[src/rtl/hit_pkg.sv]
// Shared widths and the packed hit entry used by the hit pair packer and its FIFO.
package hit_pkg;

    localparam int unsigned SIGFIG = 24;
    localparam int unsigned RADIX  = 10;
    localparam int unsigned AXIS   = 3;
    localparam int unsigned COLORS = 3;

    typedef struct packed {
        logic [AXIS-1:0][SIGFIG-1:0]   hit;
        logic [COLORS-1:0][SIGFIG-1:0] color;
    } hit_entry_t;

    // Whole number to SIGFIG-bit fixed point with RADIX fraction bits.
    function automatic logic [SIGFIG-1:0] fix_from_int(input int v);
        return SIGFIG'(v) << RADIX;
    endfunction

endpackage

[src/rtl/hit_pair_fifo.sv]
// DEPTH-entry hit FIFO: one write port, head and head+1 read, pops 0..2 entries per cycle.
module hit_pair_fifo
    import hit_pkg::*;
#(
    parameter int unsigned DEPTH    = 4,
    parameter int unsigned DEPTH_L2 = 2
) (
    input  logic              clk,
    input  logic              rst,
    input  logic              push,
    input  hit_entry_t        wdata,
    input  logic [1:0]        pop_cnt,
    output hit_entry_t        head,
    output hit_entry_t        head_nx,
    output logic [DEPTH_L2:0] count
);

    localparam int unsigned CntW = DEPTH_L2 + 1;

    hit_entry_t          mem_q [DEPTH];
    logic [DEPTH_L2-1:0] wr_ptr_q;
    logic [DEPTH_L2-1:0] rd_ptr_q;
    logic [DEPTH_L2-1:0] rd_ptr_nx;
    logic [DEPTH_L2:0]   count_q;

    always_ff @(posedge clk or negedge rst) begin
        if (!rst) begin
            wr_ptr_q <= '0;
            rd_ptr_q <= '0;
            count_q  <= '0;
            for (int i = 0; i < DEPTH; i++) begin
                mem_q[i] <= '0;
            end
        end else begin
            if (push) begin
                mem_q[wr_ptr_q] <= wdata;
                wr_ptr_q        <= wr_ptr_q + 1'b1;
            end
            rd_ptr_q <= rd_ptr_q + DEPTH_L2'(pop_cnt);
            count_q  <= count_q + CntW'(push) - CntW'(pop_cnt);
        end
    end

    assign rd_ptr_nx = rd_ptr_q + 1'b1;
    assign head      = mem_q[rd_ptr_q];
    assign head_nx   = mem_q[rd_ptr_nx];
    assign count     = count_q;

endmodule

[src/rtl/hit_pair_packer.sv]
// Packs one-per-cycle hits two per cycle onto z-buffer lanes 0 and 2, oldest on lane 0.
// Define HIT_PAIR_STATS_EN to add pair/single/stall counters as extra outputs.
module hit_pair_packer
    import hit_pkg::*;
#(
    parameter int unsigned DEPTH    = 4,
    parameter int unsigned DEPTH_L2 = 2,
    parameter int unsigned TIMEOUT  = 8
) (
    input  logic                          clk,
    input  logic                          rst,
    input  logic [AXIS-1:0][SIGFIG-1:0]   hit_R17S,
    input  logic [COLORS-1:0][SIGFIG-1:0] color_R17U,
    input  logic                          hit_valid_R17H,
    output logic                          ready_R17H,
    input  logic                          flush_RnnnnH,
    output logic [AXIS-1:0][SIGFIG-1:0]   hit_R18S,
    output logic [COLORS-1:0][SIGFIG-1:0] color_R18U,
    output logic                          hit_valid_R18H,
    output logic [AXIS-1:0][SIGFIG-1:0]   hit_R18S2,
    output logic [COLORS-1:0][SIGFIG-1:0] color_R18U2,
    output logic                          hit_valid_R18H2,
    output logic                          empty_RnnnnH
`ifdef HIT_PAIR_STATS_EN
    ,
    output logic [31:0]                   pairs_RnnnnU,
    output logic [31:0]                   singles_RnnnnU,
    output logic [31:0]                   stalls_RnnnnU
`endif
);

    localparam int unsigned CntW = DEPTH_L2 + 1;

    logic [DEPTH_L2:0] count;
    hit_entry_t        wdata;
    hit_entry_t        head;
    hit_entry_t        head_nx;
    logic              push;
    logic [1:0]        pop_cnt;
    logic [7:0]        wait_q;
    logic [7:0]        wait_d;
    hit_entry_t        lane0_q;
    hit_entry_t        lane2_q;
    logic              valid0_q;
    logic              valid2_q;

    assign ready_R17H  = count < CntW'(DEPTH);
    assign push        = hit_valid_R17H && ready_R17H;
    assign wdata.hit   = hit_R17S;
    assign wdata.color = color_R17U;

    // Pairs always win; a lone entry leaves only after the idle timeout or a flush.
    assign pop_cnt = (count >= CntW'(2)) ? 2'd2 :
                     ((count == CntW'(1)) && ((wait_q == 8'(TIMEOUT)) || flush_RnnnnH)) ? 2'd1 :
                     2'd0;

    hit_pair_fifo #(
        .DEPTH    (DEPTH),
        .DEPTH_L2 (DEPTH_L2)
    ) u_fifo (
        .clk     (clk),
        .rst     (rst),
        .push    (push),
        .wdata   (wdata),
        .pop_cnt (pop_cnt),
        .head    (head),
        .head_nx (head_nx),
        .count   (count)
    );

    always_comb begin
        wait_d = wait_q;
        if (push || (pop_cnt != 2'd0) || (count != CntW'(1))) begin
            wait_d = '0;
        end else if (wait_q != 8'(TIMEOUT)) begin
            wait_d = wait_q + 8'd1;
        end
    end

    always_ff @(posedge clk or negedge rst) begin
        if (!rst) begin
            wait_q   <= '0;
            valid0_q <= 1'b0;
            valid2_q <= 1'b0;
            lane0_q  <= '0;
            lane2_q  <= '0;
        end else begin
            wait_q   <= wait_d;
            valid0_q <= pop_cnt != 2'd0;
            valid2_q <= pop_cnt == 2'd2;
            if (pop_cnt != 2'd0) begin
                lane0_q <= head;
            end
            if (pop_cnt == 2'd2) begin
                lane2_q <= head_nx;
            end
        end
    end

    assign hit_R18S        = lane0_q.hit;
    assign color_R18U      = lane0_q.color;
    assign hit_valid_R18H  = valid0_q;
    assign hit_R18S2       = lane2_q.hit;
    assign color_R18U2     = lane2_q.color;
    assign hit_valid_R18H2 = valid2_q;
    assign empty_RnnnnH    = (count == '0) && !valid0_q && !valid2_q;

`ifdef HIT_PAIR_STATS_EN
    logic [31:0] pairs_q;
    logic [31:0] singles_q;
    logic [31:0] stalls_q;

    always_ff @(posedge clk or negedge rst) begin
        if (!rst) begin
            pairs_q   <= '0;
            singles_q <= '0;
            stalls_q  <= '0;
        end else begin
            pairs_q   <= pairs_q + 32'(pop_cnt == 2'd2);
            singles_q <= singles_q + 32'(pop_cnt == 2'd1);
            stalls_q  <= stalls_q + 32'(hit_valid_R17H && !ready_R17H);
        end
    end

    assign pairs_RnnnnU   = pairs_q;
    assign singles_RnnnnU = singles_q;
    assign stalls_RnnnnU  = stalls_q;
`endif

endmodule

[config.mk]
export PLATFORM = asap7
export DESIGN_NAME = hit_pair_packer
export DESIGN_NICKNAME = d
export VERILOG_FILES = /design/src/rtl/hit_pkg.sv /design/src/rtl/hit_pair_fifo.sv /design/src/rtl/hit_pair_packer.sv
export SDC_FILE = /design/constraint.sdc
export NUM_CORES = 1
export LEC_CHECK = 0
export BUFFER_PORTS_ARGS = -buffer_cell BUFx3_ASAP7_75t_R
export CAP_MARGIN = 0
export CORE_ASPECT_RATIO = 1.4
export CORE_UTILIZATION = 62
export CORNER = BC
export CTS_BUF_LIST = BUFx4_ASAP7_75t_R
export DETAILED_ROUTE_END_ITERATION = 12
export PLACE_DENSITY_LB_ADDON = 0.15
export SLEW_MARGIN = 20
export SYNTH_ARGS = -nofsm -noshare
export SYNTH_HDL_FRONTEND = slang
export SYNTH_SLANG_ARGS = --single-unit
[constraint.sdc]
# times in ps, capacitances in fF
create_clock -name clk -period 235 [get_ports clk]
set_input_delay 47 -clock clk [delete_from_list [all_inputs] [get_ports clk]]
set_output_delay 47 -clock clk [all_outputs]
set_load 3 [all_outputs]
[asap7_excerpts/config.mk]
# Excerpt of asap7/config.mk
# A value set with ?= is a default, which the design's own settings replace.
export DONT_USE_CELLS          = *x1p*_ASAP7* *xp*_ASAP7*
export DONT_USE_CELLS          += SDF* ICG*
export MIN_ROUTING_LAYER       ?= M2
export MIN_CLK_ROUTING_LAYER   ?= M4
export MAX_ROUTING_LAYER       ?= M7
[asap7_excerpts/tech.lef]
# Excerpt of asap7/lef/asap7_tech_1x_201209.lef
LAYER M1
  TYPE ROUTING ;
  DIRECTION VERTICAL ;
  PITCH 0.036 ;
  WIDTH 0.018 ;
END M1
LAYER M2
  TYPE ROUTING ;
  DIRECTION HORIZONTAL ;
  WIDTH 0.018 ;
  PITCH 0.045 0.036 ;
END M2
LAYER M3
  TYPE ROUTING ;
  DIRECTION VERTICAL ;
  PITCH 0.036 ;
  WIDTH 0.018 ;
END M3
LAYER M4
  TYPE ROUTING ;
  DIRECTION HORIZONTAL ;
  PITCH 0.048 ;
  WIDTH 0.024 ;
END M4
LAYER M5
  TYPE ROUTING ;
  DIRECTION VERTICAL ;
  PITCH 0.048 ;
  WIDTH 0.024 ;
END M5
LAYER M6
  TYPE ROUTING ;
  DIRECTION HORIZONTAL ;
  PITCH 0.064 ;
  WIDTH 0.032 ;
END M6
LAYER M7
  TYPE ROUTING ;
  DIRECTION VERTICAL ;
  PITCH 0.064 ;
  WIDTH 0.032 ;
  TYPE ROUTING ;
  DIRECTION VERTICAL ;
END M7
# Excerpt of asap7/lef/asap7sc7p5t_28_R_1x_220121a.lef
SITE asap7sc7p5t
  CLASS CORE ;
  SIZE 0.054 BY 0.270 ;
END asap7sc7p5t
[asap7_excerpts/setRC.tcl]
# Excerpt of asap7/setRC.tcl
# Resistance in kohm and capacitance in fF, per um of wire. Final timing uses extracted values instead.
set_layer_rc -layer M2 -resistance 4.62311E-02 -capacitance 1.84542E-01
set_layer_rc -layer M3 -resistance 3.63251E-02 -capacitance 1.53955E-01
set_layer_rc -layer M4 -resistance 2.03083E-02 -capacitance 1.89434E-01
set_layer_rc -layer M5 -resistance 1.93005E-02 -capacitance 1.71593E-01
set_layer_rc -layer M6 -resistance 1.18619E-02 -capacitance 1.76146E-01
set_layer_rc -layer M7 -resistance 1.25311E-02 -capacitance 1.47030E-01
set_wire_rc -signal -resistance 3.23151E-02 -capacitance 1.73323E-01
set_wire_rc -clock -resistance 5.13971E-02 -capacitance 1.44549E-01
[asap7_excerpts/cells.lib]
/* An excerpt, not the whole library; the values are those that the flow read. Cells: for some kinds
   of gate, the type with the most total area after synthesis. Some cells of the worst setup path
   after layout are included. Some of that path's arcs have their delay table, in full. Of an arc's
   conditions, only those that set its delay on the path are kept. Units and nominal conditions, the
   same in each file, are given once. Other cells, attributes and tables are omitted. */
/* asap7/lib/NLDM/asap7sc7p5t_AO_RVT_FF_nldm_211120.lib.gz */
library (asap7sc7p5t_AO_RVT_FF_nldm_211120) {
  delay_model : table_lookup;
  capacitive_load_unit (1,ff);
  leakage_power_unit : "1pW";
  time_unit : "1ps";
  voltage_unit : "1V";
  nom_temperature : 0;
  nom_voltage : 0.77;
  operating_conditions (PVT_0P77V_0C) {
    process : 1;
    temperature : 0;
    voltage : 0.77;
  }
  cell (AO21x1_ASAP7_75t_R) {
    area : 0.08748;
    leakage_power () {
      value : 82.0151;
    }
    pin (Y) {
      direction : output;
      function : "(A1 * A2) + (B)";
    }
    pin (A1) {
      direction : input;
      capacitance : 0.620008;
    }
    pin (A2) {
      direction : input;
      capacitance : 0.634173;
    }
    pin (B) {
      direction : input;
      capacitance : 0.634463;
    }
  }
}
/* asap7/lib/NLDM/asap7sc7p5t_OA_RVT_FF_nldm_211120.lib.gz */
library (asap7sc7p5t_OA_RVT_FF_nldm_211120) {
  lu_table_template (delay_template_7x7_x1) {
    variable_1 : input_net_transition;
    variable_2 : total_output_net_capacitance;
  }
  cell (OA211x2_ASAP7_75t_R) {
    area : 0.11664;
    pin (Y) {
      direction : output;
      function : "(A1 * B * C) + (A2 * B * C)";
      timing () {
        related_pin : "C";
        timing_sense : positive_unate;
        timing_type : combinational;
        when : "(A1 * A2 * B)";
        cell_fall (delay_template_7x7_x1) {
          index_1 ("5, 10, 20, 40, 80, 160, 320");
          index_2 ("1.44, 2.88, 5.76, 11.52, 23.04, 46.08, 92.16");
          values ( \
            "27.1437, 30.0481, 34.6625, 42.3958, 56.3538, 83.3534, 137.074", \
            "28.6706, 31.5883, 36.2155, 43.9349, 57.895, 84.929, 138.605", \
            "31.9513, 34.8739, 39.486, 47.2416, 61.2327, 88.2592, 141.959", \
            "39.046, 41.9706, 46.5695, 54.2892, 68.2576, 95.2904, 148.977", \
            "51.105, 54.2167, 59.0118, 66.8086, 80.8461, 107.709, 161.442", \
            "68.6112, 72.0345, 77.2663, 85.5249, 99.8177, 126.838, 180.398", \
            "94.7547, 98.6063, 104.514, 113.382, 128.08, 155.176, 208.584" \
          );
        }
      }
    }
    pin (A1) {
      direction : input;
      capacitance : 0.541166;
    }
    pin (A2) {
      direction : input;
      capacitance : 0.570419;
    }
    pin (B) {
      direction : input;
      capacitance : 0.437017;
    }
    pin (C) {
      direction : input;
      capacitance : 0.447261;
    }
  }
}
/* asap7/lib/NLDM/asap7sc7p5t_SIMPLE_RVT_FF_nldm_211120.lib.gz */
library (asap7sc7p5t_SIMPLE_RVT_FF_nldm_250407) {
  cell (NOR2x1_ASAP7_75t_R) {
    area : 0.08748;
    cell_leakage_power : 45.8729;
    leakage_power () {
      value : 45.8729;
    }
    pin (Y) {
      direction : output;
      function : "(!A * !B)";
    }
    pin (A) {
      direction : input;
      capacitance : 1.08944;
    }
    pin (B) {
      direction : input;
      capacitance : 1.10419;
    }
  }
}
/* asap7/lib/NLDM/asap7sc7p5t_SEQ_RVT_FF_nldm_220123.lib */
library (asap7sc7p5t_SEQ_RVT_FF_nldm_220123) {
  lu_table_template (delay_template_7x7) {
    variable_1 : input_net_transition;
    variable_2 : total_output_net_capacitance;
  }
  cell (DFFASRHQNx1_ASAP7_75t_R) {
    area : 0.37908;
    leakage_power () {
      value : 190.671;
    }
    pin (QN) {
      direction : output;
      function : "IQN";
      timing () {
        related_pin : "CLK";
        timing_sense : non_unate;
        timing_type : rising_edge;
        cell_rise (delay_template_7x7) {
          index_1 ("5, 10, 20, 40, 80, 160, 320");
          index_2 ("0.72, 1.44, 2.88, 5.76, 11.52, 23.04, 46.08");
          values ( \
            "36.9439, 40.4758, 46.3054, 55.9834, 72.4464, 103.23, 163.707", \
            "38.459, 42.001, 47.8334, 57.5094, 74.0094, 104.727, 165.441", \
            "41.1668, 44.7092, 50.5411, 60.2201, 76.7139, 107.432, 168.159", \
            "45.1073, 48.6359, 54.4694, 64.1477, 80.6348, 111.372, 172.001", \
            "50.24, 53.786, 59.6159, 69.2883, 85.7843, 116.456, 177.253", \
            "56.9003, 60.432, 66.263, 75.9417, 92.3965, 123.158, 183.723", \
            "64.9872, 68.507, 74.3301, 83.9773, 100.474, 131.281, 191.669" \
          );
        }
      }
    }
    pin (CLK) {
      direction : input;
      capacitance : 0.503152;
    }
    pin (D) {
      direction : input;
      capacitance : 0.623429;
    }
    pin (RESETN) {
      direction : input;
      capacitance : 0.802909;
    }
    pin (SETN) {
      direction : input;
      capacitance : 1.16446;
    }
    ff (IQN,IQNN) {
      clear : "!SETN";
      clocked_on : "CLK";
      next_state : "!D";
      preset : "!RESETN";
    }
  }
}
---- Word-level counts from Yosys, hierarchy flattened ----
Cells that the tools add are included.
storage, ports and cells
  output and inout bits ................... 292
  RAM bits ................................ 0
  memory bits (read-only) ................. 0
  memories kept ........................... 0
  register bits ........................... 881
  bits in latches ......................... 0
cells by class
  muxes and demuxes ....................... 13
  reduce and logical (&&, ||, !) cells .... 13
  bitwise logic cells ..................... 3
  shift-type cells ........................ 0
  equal/unequal tests ..................... 5
  magnitude comparators ................... 6
  divide/modulo/power cells ............... 0
  add/subtract/negate cells ............... 6
  multiply operators ...................... 0
operators with widths
  cell                 number
  $mux 144             5
  $bmux 144 s2         2
  $bwmux 576           1
  $demux 144 s2        1
  $mux 8               2
  $ge 3x3->1 const B   3
  $not 2->3            3
  $add 8x1->8 const B  1
  $eq 8x4->1 const B   1
  $ne 8x4->1 const B   1
  $logic_and 1x1->1    5
  $add 2x1->2 const B  2
  $reduce_bool 2->1    2
  $add 3x1->3          1
  $eq 3x1->1 const B   1
  $ge 3x2->1 const B   1
  $logic_not 3->1      1
  $logic_or 1x1->1     3
  $lt 3x1->1 const B   1
  $lt 3x3->1 const B   1
  $ne 3x1->1 const B   1
  $sub 3x2->3          1
  $add 2x2->2          1
  $eq 2x2->1 const B   1
  other kinds (3)      4

---- Longest topological paths before layout ----
  word-level depth ........................ 9
  gate-level depth with buffers ........... 8
  depth with buffers taken out ............ 6

---- Cells and area by module ----
Synthesis repeated with hierarchy kept, for this count alone.
unflattened totals
  cells, all modules ...................... 6436
  area, all modules ....................... 800.078 sq um
modules (own cells, without submodules)
  module           sequential area each (sq um)  cells an instance  instances  area an instance (sq um)
  hit_pair_fifo    221.004                       4182               1          529.094
  hit_pair_packer  112.966                       2254               1          270.984

---- Worst setup path after synthesis ----
No wires, ideal clock.
  kind .................................... reg-to-reg
  from .................................... register wait_q[4]
  to ...................................... register lane0_q, in the netlist color_R18U[0]
  data arrival time ....................... 212.9 ps
  setup slack ............................. 7.5 ps
  required time ........................... 220.3 ps
  clock period less this slack ............ 227.5 ps
  stages on the path, launching flop included .. 8
  buffers on the path ..................... 2
  cells stage by stage .................... DFFASRHQNx1 > AND4x1 > AND5x1 > OAI22x1 > INVx2 > BUFx3 > BUFx2 > OA21x2
on the way
  longest elaborated chain between the ends .. 6
ends and longest elaborated chain
  item                    RTL line               RTL
  from (decl)             hit_pair_packer.sv:40  logic [7:0] wait_q;
  from (signal assigned)  hit_pair_packer.sv:88  wait_q <= wait_d;
  $eq 8x4->1              hit_pair_packer.sv:54  ((count == CntW'(1)) && ((wait_q == 8'(TIMEOUT)) || flush_RnnnnH)) ? 2'd1 :
  $logic_or 1x1->1        hit_pair_packer.sv:54
  $logic_and 1x1->1       hit_pair_packer.sv:54
  $mux 1                  hit_pair_packer.sv:54
  $mux 2                  hit_pair_packer.sv:53  assign pop_cnt = (count >= CntW'(2)) ? 2'd2 :
  $reduce_bool 2->1       hit_pair_packer.sv:91  if (pop_cnt != 2'd0) begin
  to (signal assigned)    hit_pair_packer.sv:85  lane0_q <= '0;
  to (signal assigned)    hit_pair_packer.sv:92  lane0_q <= head;
  to (decl)               hit_pair_packer.sv:42  hit_entry_t lane0_q;
No other way between the ends.
A chain may end at the register's enable or synchronous reset.

---- Worst setup path after layout ----
  from .................................... register u_fifo.rd_ptr_q[1]
  to ...................................... register lane0_q, in the netlist color_R18U[60]
on the way
  longest elaborated chain between the ends .. 4
ends and longest elaborated chain
  item                                         RTL line             RTL
  from (decl)                                  hit_pair_fifo.sv:22  logic [DEPTH_L2-1:0] rd_ptr_q;
  from (signal assigned)                       hit_pair_fifo.sv:39  rd_ptr_q <= rd_ptr_q + DEPTH_L2'(pop_cnt);
  $not 2->3 (implied by the code)              hit_pair_fifo.sv:45  assign head = mem_q[rd_ptr_q];
  $bmux 144 s2                                 hit_pair_fifo.sv:45
  $mux 144 (implied by the code) (2 in a row)  hit_pair_fifo.sv:45
No other way between the ends. The select of a mux whose other input is x is not followed.

---- Use of the excerpt's cells after synthesis ----
instances and area
  cell type                      number  area of all instances (sq um)
  DFFASRHQNx1                    881     333.969
  NOR2x1                         616     53.888
  AO21x1                         614     53.713
  OA211x2                        328     38.258
  types not in the excerpt (21)  2366    187.178
  all cells                      4805    667.006

---- Slew, load and delay along the final worst setup path ----
Loads are pin plus wire capacitance. Wire resistance can move a delay away from a plain table lookup.
launch
  kind .................................... reg-to-reg
  clock arrival at the launching flip-flop .. 90.0 ps
arcs
  cell type    pins       transitions   input wire delay (ps)  input transition (ps)  load (fF)  cell delay (ps)  output arrival (ps)
  DFFASRHQNx1  CLK -> QN  rise -> rise  0.0                    13.9                   3.33       50.4             140.3
  INVx3        A -> Y     rise -> fall  0.1                    30.4                   6.17       13.5             153.9
  BUFx8        A -> Y     fall -> fall  0.4                    17.7                   75.05      25.5             179.8
  OA211x2      C -> Y     fall -> fall  65.3                   205.6                  0.68       74.2             319.3
  OR3x1        B -> Y     fall -> fall  0.1                    14.8                   0.70       21.2             340.6
  OA21x2       B -> Y     fall -> fall  0.1                    8.9                    0.66       12.6             353.3
end of the path
  data arrival time ....................... 353.3 ps
  required time ........................... 320.6 ps
  setup slack ............................. -32.8 ps

==> metrics <==
outcome=complete, but fails checks; failing checks=negative setup slack; CP Class=reg -> reg; Min Hold Slack=a little under 8 ps; worst rel slew slack=about 34%; number of global-route vias before repair=~48000; Final Cell Area=827 um^2; DP Wirelength=10700 um; CTS max path bufs=3; dpl cell area=between 700 and 800 um^2; DRT Wirelength=between 15000 and 20000 um; worst skew pair latency=~92 ps; commonest non-fill, non-tap cells in the layout=881 x DFFASRHQNx1, 881 x TIEHIx1, 629 x BUFx2, 615 x NOR2x1, 614 x AO21x1; Die Area=1210 um^2; CTS tree=done; Syn Std Cell Area=667 um^2; Area Overhead vs Synth=24.0%; Synth area leaders=DFFASRHQNx1 50%, NOR2x1 8.1%, AO21x1 8.1%; drt first pass iters=4; number of I/O pins=440; drt first-iter violations=roughly 1400; die width=~30 um; #FFs+latches synth=roughly 880; total number of placement rows=around 140; Routed M2 length=slightly below 5000 um; Cells after Synth=approximately 4800; top achievable clock speed=~3.7 GHz; GRT Residual Overflow=0; leading area contributor after synthesis=DFFASRHQNx1; CP startpoint=u_fifo.rd_ptr_q[1]$_DFF_PN0_; largest net degree at the start of global routing=108; final worst slack=-32.8 ps; Vias=~53000; Min-Delay Path Class=in -> async; Yosys warnings=1; gr usage total=between 10% and 20%; CTS Sinks=approximately 880; pwr dens=approximately 42000 nW/um^2; Via density=7.38; Worst setup SP type=flop; Req. time, crit path=between 300 and 400 ps; Starting Density=62.5%; die span in y=40.8 um; r2r startpoint=u_fifo.rd_ptr_q[1]$_DFF_PN0_; # DRC=0; skew final=~6.5 ps; post-route ant nets=0; Worst-Margin Slew=~210 ps; # port buffers=439; Setup crit end kind=flop; Synth top area share=between 50% and 60%; clk root buf=BUFx4; first-pass GRT wire length=about 26000 um; nets=just under 7000; final hold violations=0; RSZ-0062 raised after global routing=yes; Power, Total=~35 mW; min Tclk post-route=around 270 ps; DP Worst Slack=-3.40 ps; Worst VDD drop=roughly 19 mV; Cell variety after synth=25; CP max FO=94; M3 routed WL=approximately 8500 um; Leak=403 nW; final slew viol count=0; max_cap viols=0; register area share after synthesis=50.1%; total CTS buffers=144; number of diodes=0; Final period util=114%; H-tree levels=4; drt wl/cell=2.31 um; M4 routed WL=2810 um; Setup violations, final=86; share of layout cells above drive strength 1=between 30 and 40%; Reg clk slew, reported paths=between 10 and 15 ps; Crit path arrival time=353 ps; core area=about 1100 um^2; average size of a mapped cell=between 0.1 and 0.15 um^2; placer's final routability congestion estimate=about 0.6
Yosys cell counts, drive strengths merged:
cell type    n
AO221       38
XNOR2        4
AND4         7
AND2         5
OR2          2
XOR2         3
DFFASRHQN  881
AND3       425
OA211      328
NOR2       616
OR3        147
OA21       187
TIEHI        1
OAI22        1
OR4          2
AO21       614
BUF        410
OR5        105
AO22         1
OAI21      107
NAND2      332
INV        588
AND5         1
report_power, final:
part           switching [mW]  total (mW)  leakage, nW  internal (mW)
clock                    2.04        4.21         17.1           2.17
sequential               2.55        12.3          103           9.79
combinational            9.03        18.6          283           9.57
total                    13.6        35.1          403           21.5
worst paths after layout:
| kind | endpoint | slack, ps | cells past startpoint |
|---|---|---|---|
| worst max-delay path | color_R18U[60]$_DFFE_PN0P_ | -33 | 5 |
| worst min-delay path | color_R18U[56]$_DFFE_PN0P_ | 8 | 4 |
| worst max register to register | color_R18U[60]$_DFFE_PN0P_ | -33 | 5 |
| worst min register to register | hit_R18S2[29]$_DFFE_PN0P_ | 38 | 1 |
| max in group asynchronous | u_fifo.mem_q[573]$_DFFE_PN0P_ | 103 | 6 |
| min in group clk | u_fifo.mem_q[415]$_DFFE_PN0P_ | 9 | 5 |
worst max-delay path, stage by stage, from the launching register on:
cell         delay [ps]
DFFASRHQNx1          50
INVx3                14
BUFx8                26
OA211x2              74
OR3x1                21
OA21x2               13
routing by layer:
layer	vias up	global-route usage (%)	share of wire, %
M5	4	2.86	2.5
M6	0	0	0.012
M2	28600	37.8	30
M3	4926	34.4	51
M4	471	4.61	17
M7	-	0	0
M1	19100	-	-
timing repair:
item / 4_1_cts / 5_1_grt
hold endpoints to repair: 831 / 57
cloned: 6 / 9
endpoints found under the setup margin: 106 / 231
resized for setup: 14 / 42
hold buffers: 606 / 23
pin swaps: 3 / 6
setup buffers: 13 / 5
per-stage QoR:
stage / cells / TNS, ps / util [%]
2_1_floorplan: 5685 / 0 / -
3_3_place_gp: 6294 / -37.6 / 70.4
3_5_place_dp: 6294 / -106 / 70.4
4_1_cts: 7156 / -31.5 / 77.0
5_1_grt: 7192 / -1716 / 77.5
6_report: 7192 / -953 / 77.5
sequential cells by signal, indices dropped and copies added (netlist names):
signal           count
color_R18U          72
color_R18U2         72
hit_R18S            72
hit_R18S2           72
hit_valid_R18H       1
hit_valid_R18H2      1
u_fifo.count         3
u_fifo.mem_q       576
u_fifo.rd_ptr_q      2
u_fifo.wr_ptr_q      2
wait_q               8
kinds of logic (layout without fill, tap and decap cells):
group	after synthesis	count (layout)	share of synthesized area [%]
xor gates and xnor gates	7	7	0.168
and+or+nand+nor	1642	1642	22.0
buffers and inverters	998	2147	8.34
DFF	881	881	50.1
other	1	881	0.00656
AOI/OAI and AO/OA	1276	1276	19.4
layout make-up:
| type | count | area (um^2) |
|---|---|---|
| flip-flops and latches | 881 | 334 |
| multi-input cells | 2925 | 278 |
| fillers | 5079 | 240 |
| repair buffers | 1321 | 117 |
| tie cells | 881 | 38.5 |
| inverters | 588 | 25.9 |
| clock buffers | 213 | 21.7 |
| well taps | 358 | 10.4 |
| clock inverters | 25 | 1.49 |
No activity file was read; power rests on OpenSTA's default activity.
